[src/rtl/psc_frame_pkg.sv]
// Shared types, byte constants and CRC-8 (poly 0x07) step function for the PSC frame builder.
package psc_frame_pkg;

  localparam logic [7:0] PSC_SOP = 8'h3C;
  localparam logic [7:0] PSC_EOP = 8'hBC;

  typedef enum logic [2:0] {
    ST_IDLE,
    ST_SOP,
    ST_STATUS,
    ST_CTRL,
    ST_ADDR,
    ST_DATA,
    ST_CRC,
    ST_EOP
  } psc_frame_state_t;

  function automatic logic [7:0] crc8_07_byte(input logic [7:0] crc, input logic [7:0] data);
    logic [7:0] c;
    c = crc ^ data;
    for (int i = 0; i < 8; i++) begin
      c = c[7] ? ((c << 1) ^ 8'h07) : (c << 1);
    end
    return c;
  endfunction

endpackage

[src/rtl/psc_frame_builder_crc8.sv]
// Running CRC-8 register; crc_upd is the CRC including the byte currently on data,
// so the caller can present the final CRC on the same edge the last byte is accepted.
module psc_crc8
  import psc_frame_pkg::*;
(
  input  logic       clk,
  input  logic       reset,
  input  logic       clear,
  input  logic       enable,
  input  logic [7:0] data,
  output logic [7:0] crc_upd
);

  logic [7:0] crc_q;

  assign crc_upd = crc8_07_byte(crc_q, data);

  always_ff @(posedge clk or posedge reset) begin
    if (reset)       crc_q <= 8'h00;
    else if (clear)  crc_q <= 8'h00;
    else if (enable) crc_q <= crc_upd;
  end

endmodule

[src/rtl/psc_frame_builder.sv]
// Serialises one PSC trigger/status frame per accepted start onto a valid/ready byte stream.
// Optional feature: define PSC_FRAME_CRC8_EN for a real CRC-8 byte (otherwise the CRC byte is 8'h00).
//
// state     | meaning
// ST_IDLE   | no frame in flight
// ST_SOP    | presenting SOP
// ST_STATUS | presenting status (seq or 0)
// ST_CTRL   | presenting control byte
// ST_ADDR   | presenting address byte
// ST_DATA   | presenting payload byte byte_idx (MSB byte first)
// ST_CRC    | presenting CRC byte
// ST_EOP    | presenting EOP
module psc_frame_builder
  import psc_frame_pkg::*;
#(
  parameter int         DATA_BYTES = 4,
  parameter logic [7:0] CTRL_TRIG  = 8'h30
) (
  input  logic                    clk,
  input  logic                    reset,
  input  logic                    start,
  input  logic                    is_trigger_state,
  input  logic [7:0]              addr,
  input  logic [8*DATA_BYTES-1:0] payload,
  output logic [7:0]              out_data,
  output logic                    out_valid,
  input  logic                    out_ready,
  output logic                    out_sop,
  output logic                    out_eop,
  output logic                    busy,
  output logic                    status_byte_done
);

  localparam int IDX_W = (DATA_BYTES > 1) ? $clog2(DATA_BYTES) : 1;
  localparam logic [IDX_W-1:0] LAST_IDX = IDX_W'(DATA_BYTES - 1);

  psc_frame_state_t        state;
  logic [IDX_W-1:0]        byte_idx;
  logic [IDX_W-1:0]        next_idx;
  logic                    trig_q;
  logic [7:0]              addr_q;
  logic [8*DATA_BYTES-1:0] payload_q;
  logic [7:0]              seq;
  logic [7:0]              seq_nxt;
  logic [7:0]              crc_byte;
  logic                    hs;
  logic                    eop_hs;
  logic                    accept;

  assign hs       = out_valid && out_ready;
  assign eop_hs   = hs && (state == ST_EOP);
  // A start during the EOP handshake chains the next frame with no idle gap
  assign accept   = start && (!busy || eop_hs);
  assign seq_nxt  = (eop_hs && trig_q) ? seq + 8'd1 : seq;
  assign next_idx = byte_idx - 1'b1;

`ifdef PSC_FRAME_CRC8_EN
  logic crc_en;

  assign crc_en = hs && (state inside {ST_STATUS, ST_CTRL, ST_ADDR, ST_DATA});

  psc_crc8 u_crc8 (
    .clk     (clk),
    .reset   (reset),
    .clear   (accept),
    .enable  (crc_en),
    .data    (out_data),
    .crc_upd (crc_byte)
  );
`else
  assign crc_byte = 8'h00;
`endif

  always_ff @(posedge clk or posedge reset) begin
    if (reset) begin
      state            <= ST_IDLE;
      byte_idx         <= '0;
      trig_q           <= 1'b0;
      addr_q           <= 8'h00;
      payload_q        <= '0;
      seq              <= 8'h00;
      status_byte_done <= 1'b0;
      out_data         <= 8'h00;
      out_valid        <= 1'b0;
      out_sop          <= 1'b0;
      out_eop          <= 1'b0;
      busy             <= 1'b0;
    end else begin
      seq              <= seq_nxt;
      status_byte_done <= (seq_nxt == 8'hFF);
      if (accept) begin
        state     <= ST_SOP;
        trig_q    <= is_trigger_state;
        addr_q    <= addr;
        payload_q <= payload;
        out_data  <= PSC_SOP;
        out_valid <= 1'b1;
        out_sop   <= 1'b1;
        out_eop   <= 1'b0;
        busy      <= 1'b1;
      end else if (hs) begin
        case (state)
          ST_SOP: begin
            state    <= ST_STATUS;
            out_sop  <= 1'b0;
            out_data <= trig_q ? seq : 8'h00;
          end
          ST_STATUS: begin
            state    <= ST_CTRL;
            out_data <= trig_q ? CTRL_TRIG : 8'h00;
          end
          ST_CTRL: begin
            state    <= ST_ADDR;
            out_data <= addr_q;
          end
          ST_ADDR: begin
            state    <= ST_DATA;
            byte_idx <= LAST_IDX;
            out_data <= payload_q[{LAST_IDX, 3'b000} +: 8];
          end
          ST_DATA: begin
            if (byte_idx == '0) begin
              state    <= ST_CRC;
              out_data <= crc_byte;
            end else begin
              byte_idx <= next_idx;
              out_data <= payload_q[{next_idx, 3'b000} +: 8];
            end
          end
          ST_CRC: begin
            state    <= ST_EOP;
            out_data <= PSC_EOP;
            out_eop  <= 1'b1;
          end
          default: begin
            state     <= ST_IDLE;
            out_data  <= 8'h00;
            out_valid <= 1'b0;
            out_sop   <= 1'b0;
            out_eop   <= 1'b0;
            busy      <= 1'b0;
          end
        endcase
      end
    end
  end

endmodule

[config.mk]
export PLATFORM = ihp-sg13g2
export DESIGN_NAME = psc_frame_builder
export DESIGN_NICKNAME = d
export VERILOG_FILES = /design/src/rtl/psc_frame_pkg.sv /design/src/rtl/psc_frame_builder_crc8.sv /design/src/rtl/psc_frame_builder.sv
export SDC_FILE = /design/constraint.sdc
export NUM_CORES = 1
export LEC_CHECK = 0
export ABC_AREA = 1
export BUFFER_PORTS_ARGS = -buffer_cell sg13g2_buf_2
export CAP_MARGIN = 40
export CORE_UTILIZATION = 55
export DETAILED_ROUTE_END_ITERATION = 10
export PLACE_DENSITY = 0.8
export SETUP_SLACK_MARGIN = 0.05
export SLEW_MARGIN = 20
export SYNTH_ARGS = -nofsm -noshare
export SYNTH_HDL_FRONTEND = slang
export SYNTH_SLANG_ARGS = --single-unit
[constraint.sdc]
create_clock -name clk -period 1.8 [get_ports clk]
set_input_delay 0.27 -clock clk [delete_from_list [all_inputs] [get_ports clk]]
set_output_delay 0.27 -clock clk [all_outputs]
set_load 0.01 [all_outputs]
==> flow_summary_export.csv, run 1 <==
group,metric,value,unit
run_status,outcome,"finished, violations left",
run_status,failed_checks,"max-fanout violations",
clock_tree,cts-root-buf,"buf_4",
clock_tree,cts_resized,0,
run,drv_cap,0,
layout,nNetsFinal,445,
clock_tree,cts.sinks,66,
routing,vias,2420,
setup_path,path_delay_family,"buffers and inverters",
yosys,synth-seq-cells,66,
floorplan,core,9859,sq um
setup_path,crit_chain,"inv_1, nand2_1, nor2_1, o21ai_1, inv_1, buf_1, nand2_1, nand4_1, nand2_1, o21ai_1",
pwr,leakage,235.7,nW
placed_design,dpl.hpwl,7911,microns
layout,instances_no_fill,412,
routing,route.layer.metal2.wl,5482,microns
grt,grt_pass1_vias,2562,
pwr,total_power,5.339,mW
routing,wl_metal4,193,microns
routing,first_iter_violations,116,
routing,finalWirelength,10140,microns
setup_path,crit_required,2.00,ns
timing,slew_headroom,0.8471,
setup_path,crit_path_max_fanout,7,
grt,grt_usage,0.08082,
pwr,peakVddDrop,8318,uV
placed_design,portBuffers,57,
floorplan,rows,26,
clock_tree,cts_max_path_buffers,2,
clock_tree,postCtsSetupRepairBufs,0,
placed_design,gp_routability_congestion,0.4881,
timing,fin_crit,1.379,ns
floorplan,die_h,135.6,microns
placed_design,dp.cells,381,
placed_design,pre_cts_ws,0.3759,ns
timing,fin_setup_tns,0,ns
setup_path,critPathMostFrequentCell,"nand2_1",
floorplan,die_x,135.6,microns
floorplan,n_tap_cell,0,
timing,setup_viol,0,
setup_path,endpoint_kind,"flip-flop",
routing,drt-vias-per-instance,5.874,
timing,slew_violations,0,
timing,fanout_violations,1,
grt,antenna_found_initial,0,
yosys,synth_area,5570,sq um
routing,drcViolationCount,0,
timing,skew,0.008655,ns
setup_path,critPathBufInv,3,
clock_tree,numCtsBuffers,17,
grt,grt_pass1_wl,16070,microns
yosys,synthCells,306,
floorplan,die_area,18400,sq um
timing,rsz0062_at_grt,"false",
yosys,avgSynthCellArea,18.20,sq um
min_path,holdCritPathClass,"in2reg",
layout,antennaDiodeCount,0,
grt,grt_overflow,0,
floorplan,ios,58,
yosys,synth_cell_type_count,27,
timing,finalCritPeriodShare,0.7663,
timing,fmax,725.0,MHz
floorplan,start_util,0.5650,
setup_path,path_class,"reg2reg",
clock_tree,cts_hold_buffers,0,
clock_tree,clkLatencyLatePin,0.34,ns
setup_path,arrival,1.58,ns
setup_path,critical-path-max-stage-delay,0.24,ns
timing,hold_viol,0,
routing,first_pass_iters,5,
timing,worstMarginPinSlew,0.3834,ns
yosys,yosysSeqAreaShare,0.5805,
grt,grt_max_degree,17,
yosys,synthesis.nets,351,
routing,ant_nets,0,
yosys,synthFlopType,"dfrbpq_1",
routing,wire_per_inst,24.62,microns
clock_tree,cts_tree,"built",
timing,setup_slack,0.4207,ns
setup_path,slowest_stage,"dfrbpq_1",
routing,wl_metal3,4466,microns
layout,syn_to_final_growth,19.80,%
pwr,power.density,800.0,nW/um^2
yosys,yosys_warnings,1,
layout,drive_above_1_share,0.2209,
clock_tree,clk_pin_slew,0.03,ns
clock_tree,htreeDepth,4,
setup_path,critPathLaunchType,"flip-flop",
[registers in the layout, summed over array words and instances, names as in the netlist]
signal            cells
payload_q            32
addr_q                8
out_data              8
seq                   8
state                 3
byte_idx              2
busy                  1
out_eop               1
out_sop               1
status_byte_done      1
trig_q                1
[cells in the final DEF, fill, tap and decap left out, types with 3 or more instances in the layout]
cell type   n
nor3_1      3
mux2_1     32
nand4_1     6
buf_1      20
nor2_1     11
a21oi_1    11
xnor2_1     3
nor2_2      3
inv_1      50
buf_2      63
nand2_1    51
nand2b_1    3
a22oi_1    16
nand3_1     9
dfrbpq_1   66
nand2_2     3
buf_8      16
nor3_2      3
o21ai_1    34
[stage by stage]
step                  util  hold slack (ns)  instance area (sq um)
floorplan                -           0.2808                   5570
global placement    0.6294           0.2932                   6205
detailed placement  0.6294           0.2971                   6205
CTS                 0.6768          0.08601                   6673
global route        0.6768          0.06534                   6673
finish              0.6768           0.1000                   6673
[where the power goes]
group / total [mW] / switching (mW) / internal (mW)
combinational: 1.18 / 0.629 / 0.548
sequential: 3.04 / 0.227 / 2.81
clock: 1.12 / 0.427 / 0.693
[final timing paths]
kind | from | endpoint | slack (ns) | cells past startpoint
setup / recovery | state[1]$_DFFE_PP0P_ | out_data[6]$_DFFE_PP0P_ | 0.42 | 10
hold / removal | payload[22] | payload_q[22]$_DFFE_PP0P_ | 0.10 | 3
setup reg to reg | state[1]$_DFFE_PP0P_ | out_data[6]$_DFFE_PP0P_ | 0.42 | 10
hold reg to reg | out_data[2]$_DFFE_PP0P_ | out_data[2]$_DFFE_PP0P_ | 0.30 | 2
max in group asynchronous | reset | out_sop$_DFFE_PP0P_ | 1.08 | 4
min in group asynchronous | reset | payload_q[8]$_DFFE_PP0P_ | 0.26 | 2
[per-layer routing]
metal   global-route usage  part of all wire  up-vias
Metal5                   0                 0        -
Metal4           0.0002557             0.019        0
Metal3              0.1302              0.44       58
Metal2              0.2007              0.54     1069
Metal1                   -                 -     1293
[cell families after synthesis]
kind of cell | count (synthesis) | synth area share
flops | 66 | 0.5805
xor+xnor | 4 | 0.01042
mux | 32 | 0.1042
buf+inv | 46 | 0.05310
compound gates | 62 | 0.1067
simple gates | 96 | 0.1450
[worst register-to-register path: stages, from the launching register on]
cell,delay [ns]
dfrbpq_1,0.24
inv_1,0.10
nand2_1,0.11
nor2_1,0.09
o21ai_1,0.13
inv_1,0.17
buf_1,0.15
nand2_1,0.07
nand4_1,0.07
nand2_1,0.07
o21ai_1,0.04
[cell type report]
class | instances | area [sq um]
flip-flops and latches | 66 | 3233
clock buffers | 17 | 391.9
inverters | 38 | 214.1
repair buffers | 83 | 716.7
multi-input cells | 194 | 2041
clock inverters | 14 | 76.20
fillers | 490 | 3186
[synth_stat cells, types with 3 or more instances]
cell | instances | area [sq um]
xnor2_1 | 3 | 43.55
dfrbpq_1 | 66 | 3233
nor3_1 | 3 | 27.22
inv_1 | 36 | 196.0
buf_1 | 3 | 21.77
nand2_1 | 51 | 370.1
nand3_1 | 9 | 81.65
a22oi_1 | 16 | 173.6
a21oi_1 | 11 | 99.79
nor3_2 | 3 | 48.99
nor2_1 | 11 | 79.83
buf_2 | 4 | 36.29
nand2b_1 | 3 | 27.22
nor2_2 | 3 | 32.66
nand2_2 | 3 | 32.66
nand4_1 | 6 | 65.32
o21ai_1 | 34 | 308.4
mux2_1 | 32 | 580.6
Note: power is estimated with default switching activity, not from simulation.
==> inputs of run 2 (changes only) <==
- ABC_AREA: 1 -> 0
- CORE_UTILIZATION: 55 -> 50
- PLACE_DENSITY: 0.8 -> 0.76
- clock period: 1.8 -> 1.2 ns (I/O delays scaled with it)
==> flow_summary_export.csv, run 2 <==
group,metric,value,unit
timing,fanout_violations,1,
clock_tree,htreeDepth,4,
grt,grt_overflow,0,
grt,grt_pass1_vias,2443,
layout,multi_input_area,2105,sq um
placed_design,portBuffers,57,
yosys,synth.cells.most_frequent,"66 x dfrbpq_1, 42 x mux2_1, 13 x nand2_1, 12 x a21oi_1",
grt,antenna_found_initial,0,
grt,grt_max_degree,17,
routing,ant_nets,0,
timing,hold_viol,0,
yosys,synth_top_area_frac,0.5728,
layout,final_core_util,0.6303,
timing,fmax,922.0,MHz
run_status,outcome,"finished, violations left",
setup_path,endpoint_kind,"flip-flop",
yosys,synth-seq-cells,66,
timing,finalCritPeriodShare,0.9038,
timing,setup_viol,0,
layout,top_register,"payload_q",
clock_tree,cts-root-buf,"buf_4",
yosys,synthCells,265,
floorplan,die_h,141.3,microns
floorplan,n_tap_cell,0,
clock_tree,cts_hold_buffers,0,
pwr,power.density,1261,nW/um^2
clock_tree,cts_tree,"built",
yosys,synthMuxAreaShare,0.1350,
floorplan,ios,58,
timing,slew_headroom,0.9108,
placed_design,placed_area,6267,sq um
yosys,synth_most_common_cell,"dfrbpq_1",
grt,grt_usage,0.07164,
layout,final_common_cell,"buf_2",
floorplan,die_x,141.3,microns
timing,skew,0.003058,ns
setup_path,crit_path_max_fanout,6,
layout,final_cell_mix,"70 x buf_2, 66 x dfrbpq_1, 42 x mux2_1, 25 x buf_1, 23 x inv_1",
yosys,yosys-top-cells-area,"dfrbpq_1 57%, mux2_1 14%, buf_8 2.9%",
yosys,synth_cell_type_count,29,
layout,antennaDiodeCount,0,
grt,grt_pass1_wl,15710,microns
yosys,synth_area,5645,sq um
floorplan,start_util,0.5237,
clock_tree,clkLatencyLatePin,0.33,ns
setup_path,path_class,"reg2reg",
yosys,synth_comb_area_leader,"multiplexers",
clock_tree,cts.sinks,66,
timing,fin_crit,1.085,ns
routing,drcViolationCount,0,
yosys,synthesis.nets,310,
pwr,leakage,296.5,nW
layout,largest_reg_flops,32,
setup_path,critPathLaunchType,"flip-flop",
placed_design,dpl.hpwl,7798,microns
routing,drt-vias-per-instance,6.055,
timing,worstMarginPinSlew,0.2238,ns
layout,nNetsFinal,413,
routing,first_pass_iters,4,
yosys,yosys_warnings,1,
clock_tree,cts_max_path_buffers,2,
run_status,failed_checks,"max-fanout violations",
floorplan,die_area,19950,sq um
run,drv_cap,0,
timing,fin_setup_tns,0,ns
yosys,synth_compound_area_frac,0.09380,
clock_tree,numCtsBuffers,17,
pwr,peakVddDrop,15620,uV
setup_path,arrival,1.30,ns
pwr,total_power,8.569,mW
layout,final_cell_area,6793,sq um
timing,hold_ws,0.03963,ns
routing,wire_per_inst,26.27,microns
yosys,synth_xor_area_frac,0.02572,
routing,first_iter_violations,88,
routing,vias,2301,
timing,slew_violations,0,
layout,nFillCells,527,
yosys,yosysSeqAreaShare,0.5728,
yosys,synth_top_area_cell,"dfrbpq_1",
layout,syn_to_final_growth,20.35,%
floorplan,core,10780,sq um
clock_tree,clk_pin_slew,0.03,ns
min_path,holdCritPathClass,"in2reg",
yosys,synthFlopType,"dfrbpq_1",
layout,seq_area,3233,sq um
layout,drive_above_1_share,0.2684,
routing,finalWirelength,9982,microns
yosys,avgSynthCellArea,21.30,sq um
setup_path,crit_required,1.41,ns
placed_design,gp_routability_congestion,0.4977,
floorplan,rows,27,
timing,rsz0062_at_grt,"true",
yosys,yosys.area_share.simple,0.1160,
-- run 2: cell types whose count changed in the layout (fill, tap and decap cells not counted), sizes merged, moves of 4 or more --
cell	before	now
a21o	1	6
a22oi	16	10
nor2	14	8
and3	1	5
inv	52	24
buf	100	118
nor2b	1	9
and2	1	12
mux2	32	42
o21ai	34	10
nand2	54	13
xnor2	3	7
a221oi	0	10
-- run 2: critical path, cell delays in order, from the launching register on --
cell and delay (ns):
dfrbpq_1 0.18, and3_2 0.15, buf_2 0.10, and3_1 0.14, and2_2 0.15, buf_2 0.10, nand2_1 0.06, xnor2_1 0.09
-- run 2: routing by layer --
metal | global-route usage | wire length (microns) | vias to the layer above
Metal5 | 0 | 0 | -
Metal4 | 0 | 178 | 0
Metal3 | 0.1156 | 4337 | 49
Metal2 | 0.1779 | 5466 | 1037
Metal1 | - | - | 1215
-- run 2: path summary, 6_finish.rpt --
check	from	slack, ns	endpoint	cells after the start
max	state[1]$_DFFE_PP0P_	0.12	seq[2]$_DFF_PP0_	7
min	payload[29]	0.04	payload_q[29]$_DFFE_PP0P_	2
max reg2reg	state[1]$_DFFE_PP0P_	0.12	seq[2]$_DFF_PP0_	7
min reg2reg	seq[2]$_DFF_PP0_	0.29	seq[2]$_DFF_PP0_	1
max in group asynchronous	reset	0.67	payload_q[5]$_DFFE_PP0P_	4
min in group asynchronous	reset	0.12	payload_q[21]$_DFFE_PP0P_	2
-- run 2: area by class of cell --
class / count / area share
multi-input combinational: 172 / 0.3098
sequential: 66 / 0.4760
clock inverter: 14 / 0.01122
inverter: 10 / 0.008280
clock buffer: 17 / 0.05769
timing repair buffer: 101 / 0.1370
-- run 2: where the power goes --
part / total [mW] / switching (mW) / internal [mW]
combinational: 2.24 / 1.00 / 1.23
clock: 1.65 / 0.608 / 1.04
sequential: 4.69 / 0.378 / 4.31
total: 8.57 / 1.99 / 6.58
-- run 2: cells by family after synthesis --
kind of cell              Yosys count
muxes                              42
and+or+nand+nor                    72
buffers and inverters              27
DFF                                66
AOI/OAI and AO/OA                  48
xor gates and xnor gates           10
-- run 2: per-stage QoR --
| stage | setup slack (ns) | cells |
|---|---|---|
| floorplan | 0.1146 | 265 |
| global placement | 0.03710 | 346 |
| detailed placement | 0.01655 | 346 |
| CTS | 0.05323 | 377 |
| global route | 0.03511 | 380 |
| finish | 0.1154 | 380 |
-- run 2: timing repair --
item	in CTS	in global routing
setup buffers	0	3
pin swaps	0	2
cloned	0	0
setup endpoints to repair	2	38
resized for setup	1	14
==> inputs of run 3 (changes only) <==
- CORE_ASPECT_RATIO: unset -> 1.5
- CORE_UTILIZATION: 50 -> 35
- PLACE_DENSITY: 0.76 -> 0.56
- SLEW_MARGIN: 20 -> 30
==> flow_summary_export.csv, run 3 (synthesis gave the netlist of run 2 again) <==
group,metric,value,unit
min_path,hp-start,"payload[31]",
timing,rsz0062_at_grt,"true",
layout,largest_reg_flops,32,
min_path,hold_depth,2,
timing,slew_headroom,0.9017,
routing,ant_nets,0,
clock_tree,cts_max_path_buffers,2,
layout,syn_to_final_growth,25.62,%
pwr,power.density,1370,nW/um^2
placed_design,portBuffers,57,
run,drv_cap,0,
clock_tree,cts_hold_buffers,0,
grt,grt_pass1_wl,17040,microns
routing,vias,2269,
setup_path,reg2regPathDepth,7,
min_path,holdCritPathClass,"in2reg",
timing,fin_setup_tns,0,ns
grt,grt_usage,0.05935,
floorplan,start_util,0.3617,
layout,nFillCells,924,
timing,setup_slack,0.1097,ns
timing,skew,0.002702,ns
clock_tree,cts-root-buf,"buf_8",
routing,wire_per_inst,28.29,microns
floorplan,die_x,138.7,microns
setup_path,rr_startpoint,"state[2]$_DFFE_PP0P_",
pwr,peakVddDrop,10820,uV
timing,hold_viol,0,
floorplan,n_tap_cell,0,
clock_tree,htreeDepth,4,
floorplan,die_area,26430,sq um
clock_tree,clk_pin_slew,0.03,ns
routing,drcViolationCount,0,
timing,fmax,917.2,MHz
routing,first_pass_iters,4,
routing,drt-vias-per-instance,6.019,
timing,finalCritPeriodShare,0.9086,
placed_design,dpl.hpwl,8384,microns
floorplan,die_h,190.5,microns
pwr,leakage,581.4,nW
floorplan,ios,58,
placed_design,pre_cts_ws,0.07812,ns
setup_path,path_class,"reg2reg",
placed_design,gp_routability_congestion,0.4835,
timing,slew_violations,0,
layout,antennaDiodeCount,0,
grt,grt_overflow,0,
grt,antenna_found_initial,0,
clock_tree,numCtsBuffers,17,
setup_path,critPathLaunchType,"flip-flop",
setup_path,r2r_end,"out_data[7]$_DFFE_PP0P_",
floorplan,core,15600,sq um
timing,worstMarginPinSlew,0.2466,ns
min_path,min_to,"payload_q[31]$_DFFE_PP0P_",
timing,setup_viol,0,
layout,nNetsFinal,410,
layout,final_common_cell,"buf_2",
routing,finalWirelength,10660,microns
routing,first_iter_violations,82,
run_status,outcome,"finished, violations left",
timing,fin_crit,1.090,ns
clock_tree,cts_tree,"built",
layout,drive_above_1_share,0.2599,
layout,top_register,"payload_q",
layout,final_cell_mix,"67 x buf_2, 65 x dfrbpq_1, 42 x mux2_1, 27 x buf_1, 23 x inv_1",
setup_path,endpoint_kind,"flip-flop",
setup_path,crit_path_max_fanout,8,
setup_path,arrival,1.24,ns
setup_path,crit_required,1.35,ns
clock_tree,cts.sinks,66,
grt,grt_pass1_vias,2488,
floorplan,rows,40,
timing,fanout_violations,1,
run_status,failed_checks,"max-fanout violations",
setup_path,regToRegSetupSlack,0.11,ns
grt,grt_max_degree,17,
clock_tree,clkLatencyLatePin,0.29,ns
run 3: cell count changes in the layout (fill, tap and decap cells not counted), sizes merged:
cell	change
buf	-3
run 3: metal layers:
layer	wire [microns]	part of all wire	track usage	vias to the layer above
Metal1	-	-	-	1215
Metal2	5906	0.55	0.1563	1031
Metal3	4619	0.43	0.08831	23
Metal4	139	0.013	0.001591	0
Metal5	0	0	0	-
run 3: cell type report:
type / count / area (sq um) / area share
flip-flops and latches: 66 / 3235 / 0.4562
clock inverters: 14 / 76.20 / 0.01075
inverters: 10 / 56.25 / 0.007932
repair buffers: 98 / 870.9 / 0.1228
multi-input cells: 172 / 2103 / 0.2966
clock buffers: 17 / 749.3 / 0.1057
run 3: power breakdown:
group	switching, mW	internal, mW
registers	0.387	4.32
logic	0.982	1.19
clock network	0.813	2.03
run 3: metrics by stage:
stage                     instance area [sq um]  hold slack [ns]  instances  power, mW  utilization
after floorplan                            5646           0.2693        265      6.252            -
after global placement                     6227           0.2821        344      6.858       0.3991
after detailed placement                   6227           0.2912        344      6.879       0.3991
after CTS                                  7053          0.05990        375      9.754       0.4520
after global routing                       7091          0.05260        377      10.20       0.4544
final                                      7091          0.07880        377      9.714       0.4544
run 3: how the worst max path moves through the flow:
stage | depth (start not counted) | end | startpoint
2_1_floorplan | 7 | seq[5]$_DFF_PP0_ | busy$_DFFE_PP0P_
3_3_place_gp | 6 | seq[5]$_DFF_PP0_ | out_ready
3_5_place_dp | 6 | payload_q[25]$_DFFE_PP0P_ | state[1]$_DFFE_PP0P_
4_1_cts | 6 | out_data[7]$_DFFE_PP0P_ | state[1]$_DFFE_PP0P_
5_1_grt | 7 | out_data[7]$_DFFE_PP0P_ | state[2]$_DFFE_PP0P_
6_report | 7 | out_data[7]$_DFFE_PP0P_ | state[2]$_DFFE_PP0P_
run 3: what timing repair did:
| item | in CTS | in global routing |
|---|---|---|
| setup buffers | 0 | 2 |
| setup endpoints to repair | 0 | 43 |
| endpoints found under the hold margin | 0 | 0 |
| resized for setup | 0 | 10 |
run 3: worst max-delay path, stage by stage (launching register included):
cell      delay, ns
dfrbpq_1       0.18
buf_1          0.13
nand2_1        0.11
or3_1          0.20
buf_4          0.11
nor3_1         0.11
a21oi_1        0.06
o21ai_1        0.06
